This run uses the IHP SG13G2 PDK with a modified .lib file. The gates' delay, capacitance and power values were changed, so the results differ from those of the original IHP SG13G2. The other PDK files (.lef, .gds, wire RC) are unchanged.

$ cat config.mk
export PLATFORM = ihp-sg13g2
export DESIGN_NAME = bin_to_bcd_seq
export DESIGN_NICKNAME = d
export VERILOG_FILES = /design/src/rtl/bin_to_bcd_seq.sv
export SDC_FILE = /design/constraint.sdc
export NUM_CORES = 1
export LEC_CHECK = 0
export ABC_AREA = 0
export BUFFER_PORTS_ARGS = -buffer_cell sg13g2_buf_2
export CAP_MARGIN = 20
export CORE_ASPECT_RATIO = 0.75
export CORE_MARGIN = 24
export CORE_UTILIZATION = 57
export DETAILED_ROUTE_END_ITERATION = 8
export LIB_FILES = /design/modified/sg13g2_stdcell_typ_1p20V_25C.lib
export PLACE_DENSITY = 0.87
export SYNTH_ARGS = -nofsm -noshare
export SYNTH_HDL_FRONTEND = slang
export SYNTH_SLANG_ARGS = --single-unit
$ cat constraint.sdc
create_clock -name clk -period 1.3 [get_ports clk]
set_input_delay 0.13 -clock clk [delete_from_list [all_inputs] [get_ports clk]]
set_output_delay 0.13 -clock clk [all_outputs]
set_load 0.02 [all_outputs]
$ cat src/rtl/bin_to_bcd_seq.sv
// Sequential binary-to-BCD converter using shift-add-3 (double dabble).
// A start in IDLE loads the operand. WIDTH shift cycles then build the BCD
// digits in a scratch register that is one digit wider than the output.
// The DONE cycle registers bcd/neg/ovf/digit_en and raises a one-cycle done pulse.
module bin_to_bcd_seq #(
    parameter int WIDTH  = 14,
    parameter int DIGITS = 4
) (
    input  logic                  clk,
    input  logic                  rst,
    input  logic                  start,
    input  logic [WIDTH-1:0]      bin,
    input  logic                  neg_in,
    output logic                  busy,
    output logic                  done,
    output logic [4*DIGITS-1:0]   bcd,
    output logic                  neg,
    output logic                  ovf,
    output logic [DIGITS-1:0]     digit_en
);

    // Scratch holds DIGITS+1 digits so that out-of-range magnitudes can be detected.
    localparam int SW = 4 * (DIGITS + 1);
    localparam int CW = $clog2(WIDTH + 1);

    localparam logic [1:0] S_IDLE  = 2'd0;
    localparam logic [1:0] S_SHIFT = 2'd1;
    localparam logic [1:0] S_DONE  = 2'd2;

    logic [1:0]            r_state;
    logic [WIDTH-1:0]      r_shreg;
    logic [SW-1:0]         r_scratch;
    logic [CW-1:0]         r_cnt;
    logic                  r_neg_lat;

    logic                  r_done;
    logic [4*DIGITS-1:0]   r_bcd;
    logic                  r_neg;
    logic                  r_ovf;
    logic [DIGITS-1:0]     r_den;

    logic [4*DIGITS-1:0]   w_adj;
    logic [DIGITS-1:0]     w_nz;
    logic [DIGITS-1:0]     w_den;
    logic                  w_ovf;

    // Apply the add-3 correction to the lower DIGITS scratch digits.
    // The top digit is never >= 5 before a shift while WIDTH <= 3*DIGITS+3,
    // so it is shifted without a correction.
    genvar gi;
    generate
        for (gi = 0; gi < DIGITS; gi = gi + 1) begin : g_adj
            assign w_adj[4*gi +: 4] = (r_scratch[4*gi +: 4] >= 4'd5) ?
                                      (r_scratch[4*gi +: 4] + 4'd3) :
                                      r_scratch[4*gi +: 4];
        end
    endgenerate

    // Mark each digit as nonzero, then mark it significant when it or any
    // higher digit is nonzero. Digit 0 is always shown.
    generate
        for (gi = 0; gi < DIGITS; gi = gi + 1) begin : g_den
            assign w_nz[gi] = |r_scratch[4*gi +: 4];
            if (gi == 0) begin : g_lsd
                assign w_den[gi] = 1'b1;
            end else begin : g_upper
                assign w_den[gi] = |w_nz[DIGITS-1:gi];
            end
        end
    endgenerate

    // Any value in the extra top digit means the magnitude does not fit in DIGITS digits.
    assign w_ovf = |r_scratch[SW-1 -: 4];

    // Sequence control and shift datapath: load on start, then shift WIDTH times.
    always_ff @(posedge clk) begin
        if (!rst) begin
            r_state   <= S_IDLE;
            r_shreg   <= '0;
            r_scratch <= '0;
            r_cnt     <= '0;
            r_neg_lat <= 1'b0;
        end else begin
            case (r_state)
                S_IDLE: begin
                    if (start) begin
                        r_shreg   <= bin;
                        r_scratch <= '0;
                        r_cnt     <= CW'(WIDTH);
                        r_neg_lat <= neg_in;
                        r_state   <= S_SHIFT;
                    end
                end
                S_SHIFT: begin
                    r_scratch <= {r_scratch[SW-2 -: 3], w_adj, r_shreg[WIDTH-1]};
                    r_shreg   <= {r_shreg[WIDTH-2:0], 1'b0};
                    r_cnt     <= r_cnt - CW'(1);
                    if (r_cnt == CW'(1)) begin
                        r_state <= S_DONE;
                    end
                end
                S_DONE: begin
                    r_state <= S_IDLE;
                end
                default: begin
                    r_state <= S_IDLE;
                end
            endcase
        end
    end

    // Result registers: update only in DONE and hold between conversions.
    // Saturate to all nines when the result overflows.
    always_ff @(posedge clk) begin
        if (!rst) begin
            r_done <= 1'b0;
            r_bcd  <= '0;
            r_neg  <= 1'b0;
            r_ovf  <= 1'b0;
            r_den  <= DIGITS'(1);
        end else begin
            r_done <= 1'b0;
            if (r_state == S_DONE) begin
                r_done <= 1'b1;
                r_neg  <= r_neg_lat;
                r_ovf  <= w_ovf;
                if (w_ovf) begin
                    r_bcd <= {DIGITS{4'h9}};
                    r_den <= '1;
                end else begin
                    r_bcd <= r_scratch[4*DIGITS-1:0];
                    r_den <= w_den;
                end
            end
        end
    end

    assign busy     = (r_state != S_IDLE);
    assign done     = r_done;
    assign bcd      = r_bcd;
    assign neg      = r_neg;
    assign ovf      = r_ovf;
    assign digit_en = r_den;

endmodule

$ cat ihp-sg13g2_excerpts/config.mk
# Some lines of ihp-sg13g2/config.mk
# A value set with ?= is a default, which the design's own settings replace.
export DONT_USE_CELLS += \
sg13g2_lgcp_1 \
sg13g2_sighold \
sg13g2_slgcp_1 \
sg13g2_dfrbp_2
export IO_PLACER_V ?= Metal2
export IO_PLACER_H ?= Metal3
export CORE_MARGIN ?= 17.5
export PLACE_DENSITY ?= 0.65
export MIN_ROUTING_LAYER    ?= Metal2
export MAX_ROUTING_LAYER    ?= Metal5
$ cat ihp-sg13g2_excerpts/tech.lef
# Some lines of ihp-sg13g2/lef/sg13g2_tech.lef
LAYER Metal2
  TYPE ROUTING ;
  DIRECTION VERTICAL ;
  PITCH 0.48 ;
  WIDTH 0.20 ;
END Metal2
LAYER Metal3
  TYPE ROUTING ;
  DIRECTION HORIZONTAL ;
  PITCH 0.42 ;
  WIDTH 0.20 ;
END Metal3
LAYER Metal4
  TYPE ROUTING ;
  DIRECTION VERTICAL ;
  PITCH 0.48 ;
  WIDTH 0.20 ;
END Metal4
LAYER Metal5
  TYPE ROUTING ;
  DIRECTION HORIZONTAL ;
  PITCH 0.42 ;
  WIDTH 0.20 ;
END Metal5
# Some lines of ihp-sg13g2/lef/sg13g2_stdcell.lef
SITE CoreSite
  CLASS CORE ;
  SIZE 0.48 BY 3.78 ;
END CoreSite
$ cat ihp-sg13g2_excerpts/setRC.tcl
# Some lines of ihp-sg13g2/setRC.tcl
# Resistance in kohm and capacitance in pF, per um of wire. Final timing uses extracted values instead.
set_layer_rc -layer Metal2 -resistance 2.53519E-03 -capacitance 1.69121E-04
set_layer_rc -layer Metal3 -resistance 1.54329E-03 -capacitance 1.82832E-04
set_layer_rc -layer Metal4 -resistance 6.31424E-04 -capacitance 1.66454E-04
set_layer_rc -layer Metal5 -resistance 6.84051E-04 -capacitance 8.57431E-05
set_wire_rc -signal -resistance 2.07259E-03 -capacitance 1.73072E-04
set_wire_rc -clock -resistance 2.48603E-03 -capacitance 1.44812E-04
$ cat ihp-sg13g2_excerpts/modified/cells.lib
/* modified .lib (not the original values) */
/* An excerpt, not the whole library; the values are the modified ones that the flow read. Cells:
   for some kinds of gate, the type with the most instances after synthesis of run 1. Some cells of
   the worst setup path after layout of run 1 are included. Delay tables are given for some arcs of
   that path, cut to the rows and columns near its slews and loads. Further tables are examples,
   with their first few index points only. Other cells, attributes and tables are omitted. */
/* /design/modified/sg13g2_stdcell_typ_1p20V_25C.lib (modified) */
library (sg13g2_stdcell_typ_1p20V_25C) {
  delay_model : table_lookup;
  capacitive_load_unit (1,pf);
  leakage_power_unit : "1pW";
  time_unit : "1ns";
  voltage_unit : "1V";
  nom_voltage : 1.2;
  power_lut_template (POWER_7x7ds1) {
    variable_1 : input_transition_time;
    variable_2 : total_output_net_capacitance;
  }
  lu_table_template (TIMING_DELAY_7x7ds1) {
    variable_1 : input_net_transition;
    variable_2 : total_output_net_capacitance;
  }
  power_lut_template (passive_POWER_7x1ds1) {
    variable_1 : input_transition_time;
  }
  cell (sg13g2_a21oi_1) {
    area : 9.072;
    cell_leakage_power : 162.557;
    pin (Y) {
      direction : "output";
      function : "!((A1*A2)+B1)";
      max_capacitance : 0.3;
    }
    pin (A1) {
      direction : "input";
      capacitance : 0.002381;
    }
    pin (A2) {
      direction : "input";
      capacitance : 0.0024091;
    }
    pin (B1) {
      direction : "input";
      capacitance : 0.00227385;
    }
  }
  cell (sg13g2_a21oi_2) {
    area : 14.5152;
    pin (Y) {
      direction : "output";
      function : "!((A1*A2)+B1)";
      max_capacitance : 0.6;
      timing () {
        related_pin : "A2";
        timing_sense : negative_unate;
        timing_type : combinational;
        cell_rise (TIMING_DELAY_7x7ds1) {
          index_1 ("0.0186, 0.0966, 0.174");
          index_2 ("0.001, 0.0468");
          values ( \
            "0.0683338, 0.248869", \
            "0.105255, 0.293267", \
            "0.126677, 0.330566" \
          );
        }
      }
    }
    pin (A1) {
      direction : "input";
      capacitance : 0.0045923;
    }
    pin (A2) {
      direction : "input";
      capacitance : 0.00480342;
    }
    pin (B1) {
      direction : "input";
      capacitance : 0.00445569;
    }
  }
  cell (sg13g2_and2_1) {
    area : 9.072;
    cell_leakage_power : 282.101;
    pin (X) {
      direction : "output";
      function : "(A*B)";
      max_capacitance : 0.3;
      timing () {
        related_pin : "A";
        timing_sense : positive_unate;
        timing_type : combinational;
        cell_rise (TIMING_DELAY_7x7ds1) {
          index_1 ("0.0186, 0.0966");
          index_2 ("0.001, 0.0234, 0.039");
          values ( \
            "0.0822089, 0.167502, 0.221693", \
            "0.122124, 0.208624, 0.262721" \
          );
        }
      }
    }
    pin (A) {
      direction : "input";
      capacitance : 0.00282224;
    }
    pin (B) {
      direction : "input";
      capacitance : 0.00281509;
    }
  }
  cell (sg13g2_buf_2) {
    area : 9.072;
    pin (X) {
      direction : "output";
      function : "A";
      max_capacitance : 0.6;
      timing () {
        related_pin : "A";
        timing_sense : positive_unate;
        timing_type : combinational;
        cell_fall (TIMING_DELAY_7x7ds1) {
          index_1 ("0.0966, 0.174, 0.3294");
          index_2 ("0.001, 0.0468");
          values ( \
            "0.149886, 0.246629", \
            "0.18662, 0.286297", \
            "0.238444, 0.345448" \
          );
        }
      }
    }
    pin (A) {
      direction : "input";
      capacitance : 0.00295976;
    }
  }
  cell (sg13g2_buf_8) {
    area : 23.5872;
    cell_leakage_power : 976.693;
    pin (X) {
      direction : "output";
      function : "A";
      max_capacitance : 2.4;
      internal_power () {
        related_pin : "A";
        rise_power (POWER_7x7ds1) {
          index_1 ("0.0186, 0.0966");
          index_2 ("0.001, 0.1872, 0.312");
          values ( \
            "0.0321082, 0.0357804, 0.0359661", \
            "0.0314757, 0.0340167, 0.0348954" \
          );
        }
      }
    }
    pin (A) {
      direction : "input";
      capacitance : 0.00967933;
    }
  }
  cell (sg13g2_dfrbpq_1) {
    area : 48.9888;
    cell_leakage_power : 852.562;
    pin (Q) {
      direction : "output";
      function : "IQ";
      max_capacitance : 0.3;
      timing () {
        related_pin : "CLK";
        timing_sense : non_unate;
        timing_type : rising_edge;
        cell_rise (TIMING_DELAY_7x7ds1) {
          index_1 ("0.0186, 0.0966, 0.174");
          index_2 ("0.001, 0.0234");
          values ( \
            "0.140681, 0.1994", \
            "0.174495, 0.233732", \
            "0.197597, 0.256725" \
          );
        }
      }
    }
    pin (CLK) {
      direction : "input";
      capacitance : 0.00218805;
      internal_power () {
        rise_power (passive_POWER_7x1ds1) {
          index_1 ("0.0186, 0.0966, 0.174");
          values ( \
            "0.0125934, 0.012153, 0.0121831" \
          );
        }
      }
    }
    pin (D) {
      direction : "input";
      capacitance : 0.0011215;
    }
    pin (RESET_B) {
      direction : "input";
      capacitance : 0.00401846;
    }
    ff (IQ,IQN) {
      clear : "RESET_B'";
      clocked_on : "CLK";
      next_state : "D";
    }
  }
  cell (sg13g2_dlygate4sd3_1) {
    area : 16.3296;
    pin (X) {
      direction : "output";
      function : "A";
      max_capacitance : 0.3;
      timing () {
        related_pin : "A";
        timing_sense : positive_unate;
        timing_type : combinational;
        cell_fall (TIMING_DELAY_7x7ds1) {
          index_1 ("0.0186, 0.0966, 0.174");
          index_2 ("0.001, 0.0234, 0.039");
          values ( \
            "0.552752, 0.67306, 0.73385", \
            "0.619196, 0.739466, 0.79946", \
            "0.674856, 0.795224, 0.856114" \
          );
        }
      }
    }
    pin (A) {
      direction : "input";
      capacitance : 0.00169698;
    }
  }
  cell (sg13g2_inv_1) {
    area : 5.4432;
    cell_leakage_power : 156.878;
    pin (Y) {
      direction : "output";
      function : "!(A)";
      max_capacitance : 0.3;
      timing () {
        related_pin : "A";
        timing_sense : negative_unate;
        timing_type : combinational;
        cell_rise (TIMING_DELAY_7x7ds1) {
          index_1 ("0.0186, 0.0966");
          index_2 ("0.001, 0.0234, 0.039");
          values ( \
            "0.0191252, 0.0789541, 0.119167", \
            "0.0370451, 0.118462, 0.160278" \
          );
        }
      }
    }
    pin (A) {
      direction : "input";
      capacitance : 0.00335492;
    }
  }
  cell (sg13g2_mux2_1) {
    area : 18.144;
    cell_leakage_power : 411.386;
    pin (X) {
      direction : "output";
      function : "(!S*A0)+(S*A1)";
      max_capacitance : 0.3;
      timing () {
        related_pin : "A0";
        timing_sense : positive_unate;
        timing_type : combinational;
        cell_rise (TIMING_DELAY_7x7ds1) {
          index_1 ("0.0186, 0.0966, 0.174");
          index_2 ("0.001, 0.0234");
          values ( \
            "0.0987584, 0.187037", \
            "0.143152, 0.231846", \
            "0.173361, 0.263172" \
          );
        }
      }
    }
    pin (A0) {
      direction : "input";
      capacitance : 0.00222444;
    }
    pin (A1) {
      direction : "input";
      capacitance : 0.00230769;
    }
    pin (S) {
      direction : "input";
      capacitance : 0.00404025;
    }
  }
  cell (sg13g2_nand2_1) {
    area : 7.2576;
    cell_leakage_power : 155.992;
    pin (Y) {
      direction : "output";
      function : "!(A*B)";
      max_capacitance : 0.3;
      timing () {
        related_pin : "A";
        timing_sense : negative_unate;
        timing_type : combinational;
        cell_rise (TIMING_DELAY_7x7ds1) {
          index_1 ("0.0186, 0.0966, 0.174");
          index_2 ("0.001, 0.0234");
          values ( \
            "0.0297606, 0.113787", \
            "0.0572543, 0.169662", \
            "0.0709749, 0.213933" \
          );
        }
      }
    }
    pin (A) {
      direction : "input";
      capacitance : 0.00225103;
    }
    pin (B) {
      direction : "input";
      capacitance : 0.00232293;
    }
  }
  cell (sg13g2_nor2_1) {
    area : 7.2576;
    cell_leakage_power : 97.0205;
    pin (Y) {
      direction : "output";
      function : "!(A+B)";
      max_capacitance : 0.3;
      timing () {
        related_pin : "A";
        timing_sense : negative_unate;
        timing_type : combinational;
        cell_rise (TIMING_DELAY_7x7ds1) {
          index_1 ("0.0186, 0.0966");
          index_2 ("0.001, 0.0234");
          values ( \
            "0.0536933, 0.221334", \
            "0.0839816, 0.261171" \
          );
        }
      }
    }
    pin (A) {
      direction : "input";
      capacitance : 0.00279743;
    }
    pin (B) {
      direction : "input";
      capacitance : 0.00268554;
    }
  }
  cell (sg13g2_o21ai_1) {
    area : 9.072;
    cell_leakage_power : 298.87;
    pin (Y) {
      direction : "output";
      function : "!((A1+A2)*B1)";
      max_capacitance : 0.3;
      timing () {
        related_pin : "A1";
        timing_sense : negative_unate;
        timing_type : combinational;
        cell_fall (TIMING_DELAY_7x7ds1) {
          index_1 ("0.0966, 0.174");
          index_2 ("0.001, 0.0234");
          values ( \
            "0.0893189, 0.215397", \
            "0.109661, 0.251684" \
          );
        }
      }
      internal_power () {
        related_pin : "B1";
        rise_power (POWER_7x7ds1) {
          index_1 ("0.0186, 0.0966, 0.174");
          index_2 ("0.001, 0.0234, 0.039");
          values ( \
            "0.00217494, 0.00283448, 0.00282469", \
            "0.00197797, 0.00253137, 0.00258141", \
            "0.0021684, 0.00234559, 0.00252071" \
          );
        }
      }
    }
    pin (A1) {
      direction : "input";
      capacitance : 0.00323669;
    }
    pin (A2) {
      direction : "input";
      capacitance : 0.00320698;
    }
    pin (B1) {
      direction : "input";
      capacitance : 0.00308124;
    }
  }
  cell (sg13g2_or2_1) {
    area : 9.072;
    cell_leakage_power : 186.13;
    pin (X) {
      direction : "output";
      function : "(A+B)";
      max_capacitance : 0.3;
      timing () {
        related_pin : "B";
        timing_sense : positive_unate;
        timing_type : combinational;
        cell_fall (TIMING_DELAY_7x7ds1) {
          index_1 ("0.0186, 0.0966");
          index_2 ("0.001, 0.0234, 0.039");
          values ( \
            "0.0817155, 0.143255, 0.177318", \
            "0.112078, 0.17444, 0.208812" \
          );
        }
      }
    }
    pin (A) {
      direction : "input";
      capacitance : 0.00254281;
    }
    pin (B) {
      direction : "input";
      capacitance : 0.00236603;
    }
  }
  cell (sg13g2_tiehi) {
    area : 7.2576;
    cell_leakage_power : 127.165;
    pin (L_HI) {
      direction : "output";
      function : "1";
    }
  }
  cell (sg13g2_xnor2_1) {
    area : 14.5152;
    cell_leakage_power : 276.569;
    pin (Y) {
      direction : "output";
      function : "!(A^B)";
      max_capacitance : 0.3;
      timing () {
        related_pin : "A";
        timing_sense : non_unate;
        timing_type : combinational;
        cell_rise (TIMING_DELAY_7x7ds1) {
          index_1 ("0.0186, 0.0966");
          index_2 ("0.001, 0.0234");
          values ( \
            "0.0598357, 0.205057", \
            "0.0901316, 0.240441" \
          );
        }
      }
    }
    pin (A) {
      direction : "input";
      capacitance : 0.00500339;
    }
    pin (B) {
      direction : "input";
      capacitance : 0.0045286;
    }
  }
}
(results with the modified .lib)
### Cells and area after synthesis of run 1, for the excerpt's cell types

Instances and area:

| cell type | count | area (um^2) |
|---|---|---|
| dfrbpq_1 | 63 | 3,086.3 |
| o21ai_1 | 46 | 417.3 |
| nand2_1 | 36 | 261.3 |
| a21oi_1 | 31 | 281.2 |
| inv_1 | 26 | 141.5 |
| nor2_1 | 22 | 159.7 |
| buf_8 | 12 | 283.0 |
| mux2_1 | 8 | 145.2 |
| and2_1 | 6 | 54.4 |
| or2_1 | 5 | 45.4 |
| xnor2_1 | 4 | 58.1 |
| buf_2 | 2 | 18.1 |
| a21oi_2 | 1 | 14.5 |
| tiehi | 1 | 7.3 |
| other types (21) | 54 | 703.3 |
| all cells | 317 | 5,676.5 |

### Slew, load and delay along the final worst setup path of run 1

With extracted wires. A load is pins plus wire; the timer also models wire resistance, so a delay can differ from the table's value at that load.

| start of the path | value |
|---|---|
| path kind | input to register |
| input arrival | 0.1300 ns |

Arcs:

| cell type | pins | edge in and out | input wire delay (ns) | input transition (ns) | fanout | load (pF) | arc delay (ns) |
|---|---|---|---|---|---|---|---|
| dlygate4sd3_1 | A->X | fall->fall | 0.0000 | 0.0001 | 1 | 0.0151 | 0.6124 |
| buf_2 | A->X | fall->fall | 0.0004 | 0.1146 | 5 | 0.0270 | 0.2133 |
| or2_1 | B->X | fall->fall | 0.0004 | 0.0847 | 2 | 0.0108 | 0.1346 |
| a21oi_2 | A2->Y | fall->rise | 0.0001 | 0.0476 | 8 | 0.0392 | 0.2346 |
| buf_4 | A->X | rise->rise | 0.0005 | 0.2519 | 8 | 0.0412 | 0.3074 |
| o21ai_1 | A1->Y | rise->fall | 0.0004 | 0.0980 | 1 | 0.0052 | 0.1133 |
| o21ai_1 | B1->Y | fall->rise | 0.0000 | 0.0684 | 1 | 0.0054 | 0.0719 |

| end of the path | value |
|---|---|
| data arrival time | 1.8195 ns |
| data required time | 1.7500 ns |
| setup slack | -0.0695 ns |

(results with the modified .lib)
==> flow_metrics.tcl, run 1 <==
set metrics [dict create \
    cp.required_ns 1.75 \
    nFillCells 366 \
    clock_latency_ns 0.58 \
    status "finished with violations" \
    cts_tree "done" \
    power_frac_seq 0.654 \
    ys_top_cells_by_area "dfrbpq_1 54%, o21ai_1 7.4%, buf_8 5.0%" \
    port_buffers 40 \
    layout-drive-gt1-share 0.201 \
    diodes 0 \
    cts_buffers 17 \
    worstPathArrival_ns 1.82 \
    antenna_found_initial 0 \
    cp_common_cell "o21ai_1" \
    criticalPathCategory "primary input to flip-flop" \
    p_per_area_nw_per_um2 642 \
    drc 0 \
    row_count 22 \
    fanout_violations 1 \
    grt_max_degree 17 \
    clkTransAtPathRegs_ns 0.06 \
    p_clk_frac 0.290 \
    cp_cell_sequence "dlygate4sd3_1 > buf_2 > or2_1 > a21oi_2 > buf_4 > o21ai_1 > o21ai_1" \
    wl_per_cell_um 23.2 \
    grt_pass1_vias 2641 \
    ys_types 35 \
    p_comb_frac 0.056 \
    max_stage_delay_ns 0.61 \
    synth_comb_area_leader "compound AO/OA/AOI/OAI gates" \
    setup_ws_ns -0.0695 \
    top_usage_layer "Metal2" \
    ys_warn_count 1 \
    ys.flop_type "dfrbpq_1" \
    setup_tns_ns -0.595 \
    period_minus_slack_ns 1.37 \
    max_slew_margin 0.870 \
    finalMaxSlewViolations 0 \
    power.switching_uw 675 \
    place_area_um2 6330 \
    yosys.area.top_type "dfrbpq_1" \
    grt_pass1_wl_um 16200 \
    min_path_type "primary input to flip-flop" \
    track_usage 0.0665 \
    whs_ns 0.0815 \
    place_ws_ns 0.00135 \
    use_metal2 0.171 \
    rsz0062_at_grt "true" \
    netlist_area_um2 5680 \
    clock_path_buffers 2 \
    place.gp.congestion 0.514 \
    num_io_pins 42 \
    die_h_um 134 \
    violations "fanout limit, setup timing" \
    taps 0 \
    synth-simple-area-share 0.139 \
    start_util 0.593 \
    h-tree-depth 4 \
    dieArea_um2 21900 \
    p_leak_nw 390 \
    ant_nets 0 \
    synth_seq_cells 63 \
    use_metal4 0.00126 \
    fin_crit_sh 1.05 \
    totalPowerFinal_mw 4.69 \
    grt.metal3_usage 0.102 \
    vias_per_cell 5.54 \
    fin_util 0.762 \
    vias 2644 \
    synthXorXnorAreaFrac 0.0102 \
    synth-seq-area-share 0.544 \
    drtPass1Iterations 4 \
    area_delta_synth_final_pct 28.6 \
    dieWidth_um 163 \
    synth_compound_area_frac 0.167 \
    cap_violations 0 \
    hold_viol_final 0 \
    dp_hpwl_um 7380 \
    start_kind "primary input" \
    clock_skew_ns 0.00379 \
    dp_cells 426 \
    avgSynthCellArea_um2 17.9 \
    fin_cells 477 \
    clock.fmax_mhz 730 \
    fin_area_um2 7300 \
    clockRootBuffer "buf_4" \
    synthMuxAreaShare 0.0432 \
    setup_viol 23 \
    grt.overflow.total 0 \
    switching_share 0.144 \
    crit_path_end_kind "flip-flop" \
    synth_top_area_frac 0.544 \
    netlist_instances 317 \
    clock_sinks 63 \
    drtIter0Drc 182 \
    cp_max_fo 8 \
    ir_drop_v 0.00662 \
    worst_pin_slew_ns 0.326 \
    cp_slowest_cell "dlygate4sd3_1" \
    core-area_um2 9580 \
    final_nets 496 \
    wl_um 11000 \
    intPower_mw 4.01 \
]
area by class of cell:
type	count	area, um^2	area share
clock buffer	18	399	0.0547
tie	64	464	0.0636
sequential	63	3090	0.423
multi-input combinational	207	2050	0.280
inverter	28	169	0.0231
timing repair buffer	97	1130	0.155
logic make-up after synthesis:
| family | count (synthesis) |
|---|---|
| xor+xnor | 4 |
| buf+inv | 46 |
| mux | 13 |
| simple gates | 91 |
| flops | 63 |
| other cells | 1 |
| compound gates | 99 |
synth_stat cells (3+ instances only):
cell type and instances:
xnor2_1 4, mux2_2 5, nand2b_1 3, buf_8 12
and2_1 6, nand2_1 36, nor3_1 3, dfrbpq_1 63
a22oi_1 19, or2_1 5, a21oi_1 31, nor3_2 3
nor2b_1 3, nor2_1 22, o21ai_1 46, inv_1 26
mux2_1 8
cell usage in the layout (no fill, tap or decap), types with 21 or more instances in the layout:
cell	Yosys	layout
tiehi	1	64
dfrbpq_1	63	61
o21ai_1	46	46
buf_2	2	45
nand2_1	36	36
a21oi_1	31	31
inv_1	26	25
buf_8	12	25
nor2_1	22	21
buf_1	2	21
state kept, by name (all words and copies together), names as in the netlist, 2 cells and up:
name / cells
r_state: 2
r_cnt: 4
bcd: 16
digit_en: 3
r_scratch: 20
r_shreg: 14
critical path, delay by kind of cell:
family / cells / cell delay (ns)
and+or+nand+nor: 1 / 0.13
buffers and inverters: 3 / 1.13
AOI/OAI and AO/OA: 3 / 0.41
power groups by stage:
stage / Combinational, mW / Sequential (mW) / Clock, mW
global placement: 0.177 / 3.11 / 0
finish: 0.264 / 3.06 / 1.36
global route: 0.289 / 3.06 / 1.48
CTS: 0.229 / 3.06 / 1.37
detailed placement: 0.183 / 3.12 / 0
floorplan: 0.167 / 3.11 / 0
metal layers:
layer,part of all wire,wire length (um)
Metal5,0,0
Metal4,0.024,268
Metal3,0.41,4590
Metal2,0.56,6190
timing repair:
action                                 4_1_cts  5_1_grt
pin swaps                                    0        3
endpoints found under the hold margin       19        0
gates resized for setup                     11       13
hold buffers                                19        0
setup buffers                                3       11
setup endpoints to repair                    1       45
path summary, 6_finish.rpt:
kind | endpoint | startpoint | slack, ns | depth (start not counted)
worst max-delay path | r_scratch[11] | start | -0.07 | 7
worst min-delay path | r_neg_lat | rst | 0.08 | 4
worst max register to register | r_scratch[11] | r_state[0] | -0.02 | 6
worst min register to register | r_scratch[0] | r_shreg[13] | 0.30 | 2
Power figures use the tool's default switching activity.
==> inputs of run 2 (changes only) <==
--- a/config.mk
+++ b/config.mk
@@ -17,3 +17,4 @@
 export SYNTH_ARGS = -nofsm -noshare
 export SYNTH_HDL_FRONTEND = slang
 export SYNTH_SLANG_ARGS = --single-unit
+export TNS_END_PERCENT = 20
(results with the modified .lib)
==> flow_metrics.tcl, run 2 (synthesized netlist as in run 1, its figures left out) <==
set metrics [dict create \
    status "finished with violations" \
    violations "fanout limit, setup timing" \
    taps 0 \
    clock_sinks 63 \
    largest_register_ffs 20 \
    final_cell_mix "64 x tiehi, 61 x dfrbpq_1, 46 x o21ai_1, 46 x buf_2, 36 x nand2_1" \
    core-area_um2 9580 \
    clkTransAtPathRegs_ns 0.06 \
    worstPathArrival_ns 1.81 \
    place.gp.congestion 0.514 \
    timing.rr.start "r_state[1]" \
    wl_per_cell_um 22.9 \
    finalMaxSlewViolations 0 \
    track_usage 0.0665 \
    clock_skew_ns 0.00416 \
    diodes 0 \
    vias_per_cell 5.53 \
    h-tree-depth 4 \
    p_per_area_nw_per_um2 642 \
    drtIter0Drc 160 \
    area_delta_synth_final_pct 28.5 \
    dp_hpwl_um 7380 \
    cts_tree "done" \
    reg2regPathDepth 6 \
    cp-startpoint "start" \
    cap_violations 0 \
    r2r-end "r_shreg[13]" \
    grt_pass1_vias 2641 \
    final_nets 496 \
    crit_end "r_scratch[3]" \
    whs_ns 0.0738 \
    fin_util 0.762 \
    start_util 0.593 \
    hold_viol_final 0 \
    rrSetupSlack_ns 0 \
    worst_pin_slew_ns 0.326 \
    period_minus_slack_ns 1.36 \
    clock_path_buffers 2 \
    layout-drive-gt1-share 0.201 \
    fin_crit_sh 1.04 \
    grt.overflow.total 0 \
    rsz0062_at_grt "true" \
    nFillCells 370 \
    cp_max_fo 8 \
    clock_latency_ns 0.58 \
    cp.required_ns 1.75 \
    mostFrequentLayoutCell "tiehi" \
    ir_drop_v 0.00658 \
    clockRootBuffer "buf_4" \
    setup_viol 16 \
    p_leak_nw 388 \
    fanout_violations 1 \
    ant_nets 0 \
    crit_path_end_kind "flip-flop" \
    wl_um 10900 \
    start_kind "primary input" \
    num_io_pins 42 \
    fin_cells 477 \
    dp_cells 426 \
    top_register "r_scratch" \
    vias 2637 \
    grt_pass1_wl_um 16200 \
    max_slew_margin 0.870 \
    drc 0 \
    cts_buffers 17 \
    port_buffers 40 \
    drtPass1Iterations 4 \
    dieArea_um2 21900 \
    die_h_um 134 \
    antenna_found_initial 0 \
    min_path_type "primary input to flip-flop" \
    dieWidth_um 163 \
    clock.fmax_mhz 737 \
    setup_ws_ns -0.0560 \
    criticalPathCategory "primary input to flip-flop" \
    totalPowerFinal_mw 4.68 \
    row_count 22 \
    grt_max_degree 17 \
]
run 2: cell count changes in the layout (fill, tap and decap cells not counted):
cell	previous run	this run
buf_2	45	46
buf_4	5	4
run 2: per-layer routing:
layer   track usage  up-vias  wire, um  part of all wire
Metal1            -     1386         -                 -
Metal2        0.171     1203      6130              0.56
Metal3        0.102       48      4610              0.42
Metal4      0.00126        0       189             0.017
Metal5            0        -         0                 0
run 2: worst min path at each step:
| stage | slack, ns | depth (start not counted) | start | endpoint |
|---|---|---|---|---|
| finish | 0.07 | 4 | rst | r_neg_lat |
| global route | 0.05 | 4 | rst | bcd[1] |
| CTS | 0.07 | 4 | rst | bcd[1] |
| detailed placement | 0.28 | 2 | r_shreg[13] | r_scratch[0] |
| global placement | 0.28 | 2 | r_scratch[19] | r_scratch[19] |
| floorplan | 0.25 | 2 | neg_in | r_neg_lat |
run 2: worst max-delay path, stage by stage:
cell,delay [ns]
dlygate4sd3_1,0.61
buf_2,0.22
or2_1,0.13
a21oi_2,0.23
buf_2,0.28
o21ai_1,0.14
o21ai_1,0.07
run 2: cell type report:
class | count | area [um^2] | share of cell area
Sequential cell | 63 | 3090 | 0.423
Multi-Input combinational cell | 207 | 2050 | 0.280
Timing Repair Buffer | 97 | 1130 | 0.155
Tie cell | 64 | 464 | 0.0636
Clock buffer | 18 | 399 | 0.0547
Inverter | 28 | 169 | 0.0231
run 2: repair_timing:
action                                  4_1_cts  5_1_grt
hold endpoints to repair                     19        0
setup buffers                                 3       11
cloned                                        0        0
pin swaps                                     0        3
hold buffers                                 19        0
resized for setup                            11       12
endpoints found under the setup margin        1       45
run 2: report_power, final:
part | total, mW | internal (mW) | switching (mW)
Clock | 1.36 | 0.840 | 0.515
Combinational | 0.263 | 0.131 | 0.131
Sequential | 3.06 | 3.04 | 0.0236
run 2: through the flow:
stage / cell area [um^2] / setup WS (ns) / setup TNS (ns)
after floorplan: 6130 / 0.299 / 0
after global placement: 6330 / 0.0248 / 0
after detailed placement: 6330 / 0.00135 / 0
after CTS: 7150 / 0.0000107 / 0
after global routing: 7300 / -0.0857 / -1.33
final: 7300 / -0.0560 / -0.303
==> inputs of run 3 (changes only) <==
--- a/config.mk
+++ b/config.mk
@@ -14,6 +14,8 @@
 export DETAILED_ROUTE_END_ITERATION = 8
 export LIB_FILES = /design/modified/sg13g2_stdcell_typ_1p20V_25C.lib
 export PLACE_DENSITY = 0.87
+export SKIP_LAST_GASP = 1
+export SLEW_MARGIN = 5
 export SYNTH_ARGS = -nofsm -noshare
 export SYNTH_HDL_FRONTEND = slang
 export SYNTH_SLANG_ARGS = --single-unit
(results with the modified .lib)
==> flow_metrics.tcl, run 3 (synthesized netlist as in run 1, its figures left out) <==
set metrics [dict create \
    dp_hpwl_um 7380 \
    layout-drive-gt1-share 0.197 \
    track_usage 0.0665 \
    h-tree-depth 4 \
    reg2regPathDepth 6 \
    finalMaxSlewViolations 0 \
    fin_area_um2 7280 \
    taps 0 \
    clockRootBuffer "buf_4" \
    grt_pass1_vias 2640 \
    min_to "r_neg_lat" \
    clkTransAtPathRegs_ns 0.06 \
    hold_viol_final 0 \
    place.gp.congestion 0.514 \
    worst_pin_slew_ns 0.325 \
    area_delta_synth_final_pct 28.2 \
    die_h_um 134 \
    drc 0 \
    p_leak_nw 389 \
    antenna_found_initial 0 \
    cts_tree "done" \
    clock_sinks 63 \
    wl_per_cell_um 22.9 \
    p_per_area_nw_per_um2 642 \
    row_count 22 \
    setup_ws_ns -0.0585 \
    diodes 0 \
    nFillCells 370 \
    ant_nets 0 \
    drtIter0Drc 200 \
    worstPathArrival_ns 1.83 \
    clock_path_buffers 2 \
    grt.overflow.total 0 \
    period_minus_slack_ns 1.36 \
    timing.rr.start "r_state[0]" \
    largest_register_ffs 20 \
    clock_latency_ns 0.58 \
    fanout_violations 1 \
    clock.fmax_mhz 736 \
    vias_per_cell 5.57 \
    final_nets 496 \
    core-area_um2 9580 \
    final_cell_mix "64 x tiehi, 61 x dfrbpq_1, 46 x o21ai_1" \
    wl_um 10900 \
    setup_viol 9 \
    vias 2657 \
    cp.required_ns 1.77 \
    crit_path_end_kind "flip-flop" \
    cp_cell_sequence "dlygate4sd3_1 > buf_2 > or2_1 > a21oi_2 > buf_1 > a22oi_1 > inv_1" \
    num_io_pins 42 \
    violations "fanout limit, setup timing" \
    cts_buffers 17 \
    cp_max_fo 8 \
    criticalPathCategory "primary input to flip-flop" \
    mostFrequentLayoutCell "tiehi" \
    clock_skew_ns 0.00426 \
    crit_family "buffers and inverters" \
    start_kind "primary input" \
    max_stage_delay_ns 0.60 \
    cap_violations 0 \
    rsz0062_at_grt "true" \
    fin_crit_sh 1.04 \
    min_path_type "primary input to flip-flop" \
    whs_path_depth 4 \
    start_util 0.593 \
    r2r-end "r_scratch[11]" \
    max_slew_margin 0.870 \
    drtPass1Iterations 4 \
    place_area_um2 6330 \
    cp_slowest_cell "dlygate4sd3_1" \
    status "finished with violations" \
    top_register "r_scratch" \
    port_buffers 40 \
    rrSetupSlack_ns -0.02 \
    min-delay-start "rst" \
    grt_max_degree 17 \
    dieArea_um2 21900 \
    ir_drop_v 0.00662 \
    crit_buf_inv 4 \
    dieWidth_um 163 \
    grt_pass1_wl_um 16200 \
    totalPowerFinal_mw 4.67 \
]
==> run 3: cell types whose count changed in the layout (fill, tap and decap cells not counted) <==
cell and change:
buf_1 +2, buf_2 -1, buf_8 -1
==> run 3: how the worst max path moves through the flow <==
stage	start	endpoint	slack, ns	cells after the start
after floorplan	r_state[0]	r_scratch[11]	0.30	6
after global placement	rst	bcd[3]	0.02	5
after detailed placement	rst	bcd[4]	0.001	5
after CTS	r_state[0]	busy	-0.02	4
after global routing	r_state[0]	r_shreg[2]	-0.1	6
final	start	r_shreg[2]	-0.06	7
==> run 3: power breakdown <==
group | switching (mW) | internal (mW)
Clock | 0.510 | 0.839
Sequential | 0.0230 | 3.04
Combinational | 0.131 | 0.128
==> run 3: per-stage QoR <==
| step | setup TNS (ns) | instances | worst slack, ns | hold WS [ns] | utilization |
|---|---|---|---|---|---|
| 2_1_floorplan | 0 | 380 | 0.299 | 0.252 | - |
| 3_3_place_gp | 0 | 426 | 0.0248 | 0.279 | 0.661 |
| 3_5_place_dp | 0 | 426 | 0.00135 | 0.284 | 0.661 |
| 4_1_cts | -0.0394 | 466 | -0.0173 | 0.0658 | 0.744 |
| 5_1_grt | -1.12 | 477 | -0.0992 | 0.0614 | 0.760 |
| 6_report | -0.272 | 477 | -0.0585 | 0.0829 | 0.760 |
==> run 3: layout make-up <==
class	instances	area, um^2	area share
inverter	28	169	0.0232
timing repair buffer	97	1110	0.153
sequential	63	3090	0.424
multi-input combinational	207	2050	0.281
tie	64	464	0.0638
clock buffer	18	399	0.0548
==> run 3: timing repair <==
| item | 4_1_cts | 5_1_grt |
|---|---|---|
| hold buffers | 19 | 0 |
| endpoints found under the setup margin | 1 | 45 |
| pin swaps | 0 | 3 |
| setup buffers | 3 | 11 |
| hold endpoints to repair | 19 | 0 |
| cloned | 0 | 0 |
| resized for setup | 9 | 12 |
==> run 3: layer usage <==
metal   global-route usage  up-vias  routed length, um
Metal1                   -     1382                  -
Metal2               0.171     1196               5960
Metal4             0.00126        3                451
Metal3               0.102       76               4510
Metal5                   0        -                 26
==> run 3: worst min-delay path, delay by kind of cell <==
family	cells	cell delay (ns)
AO/OA/AOI/OAI	1	0.08
buffers and inverters	3	0.40
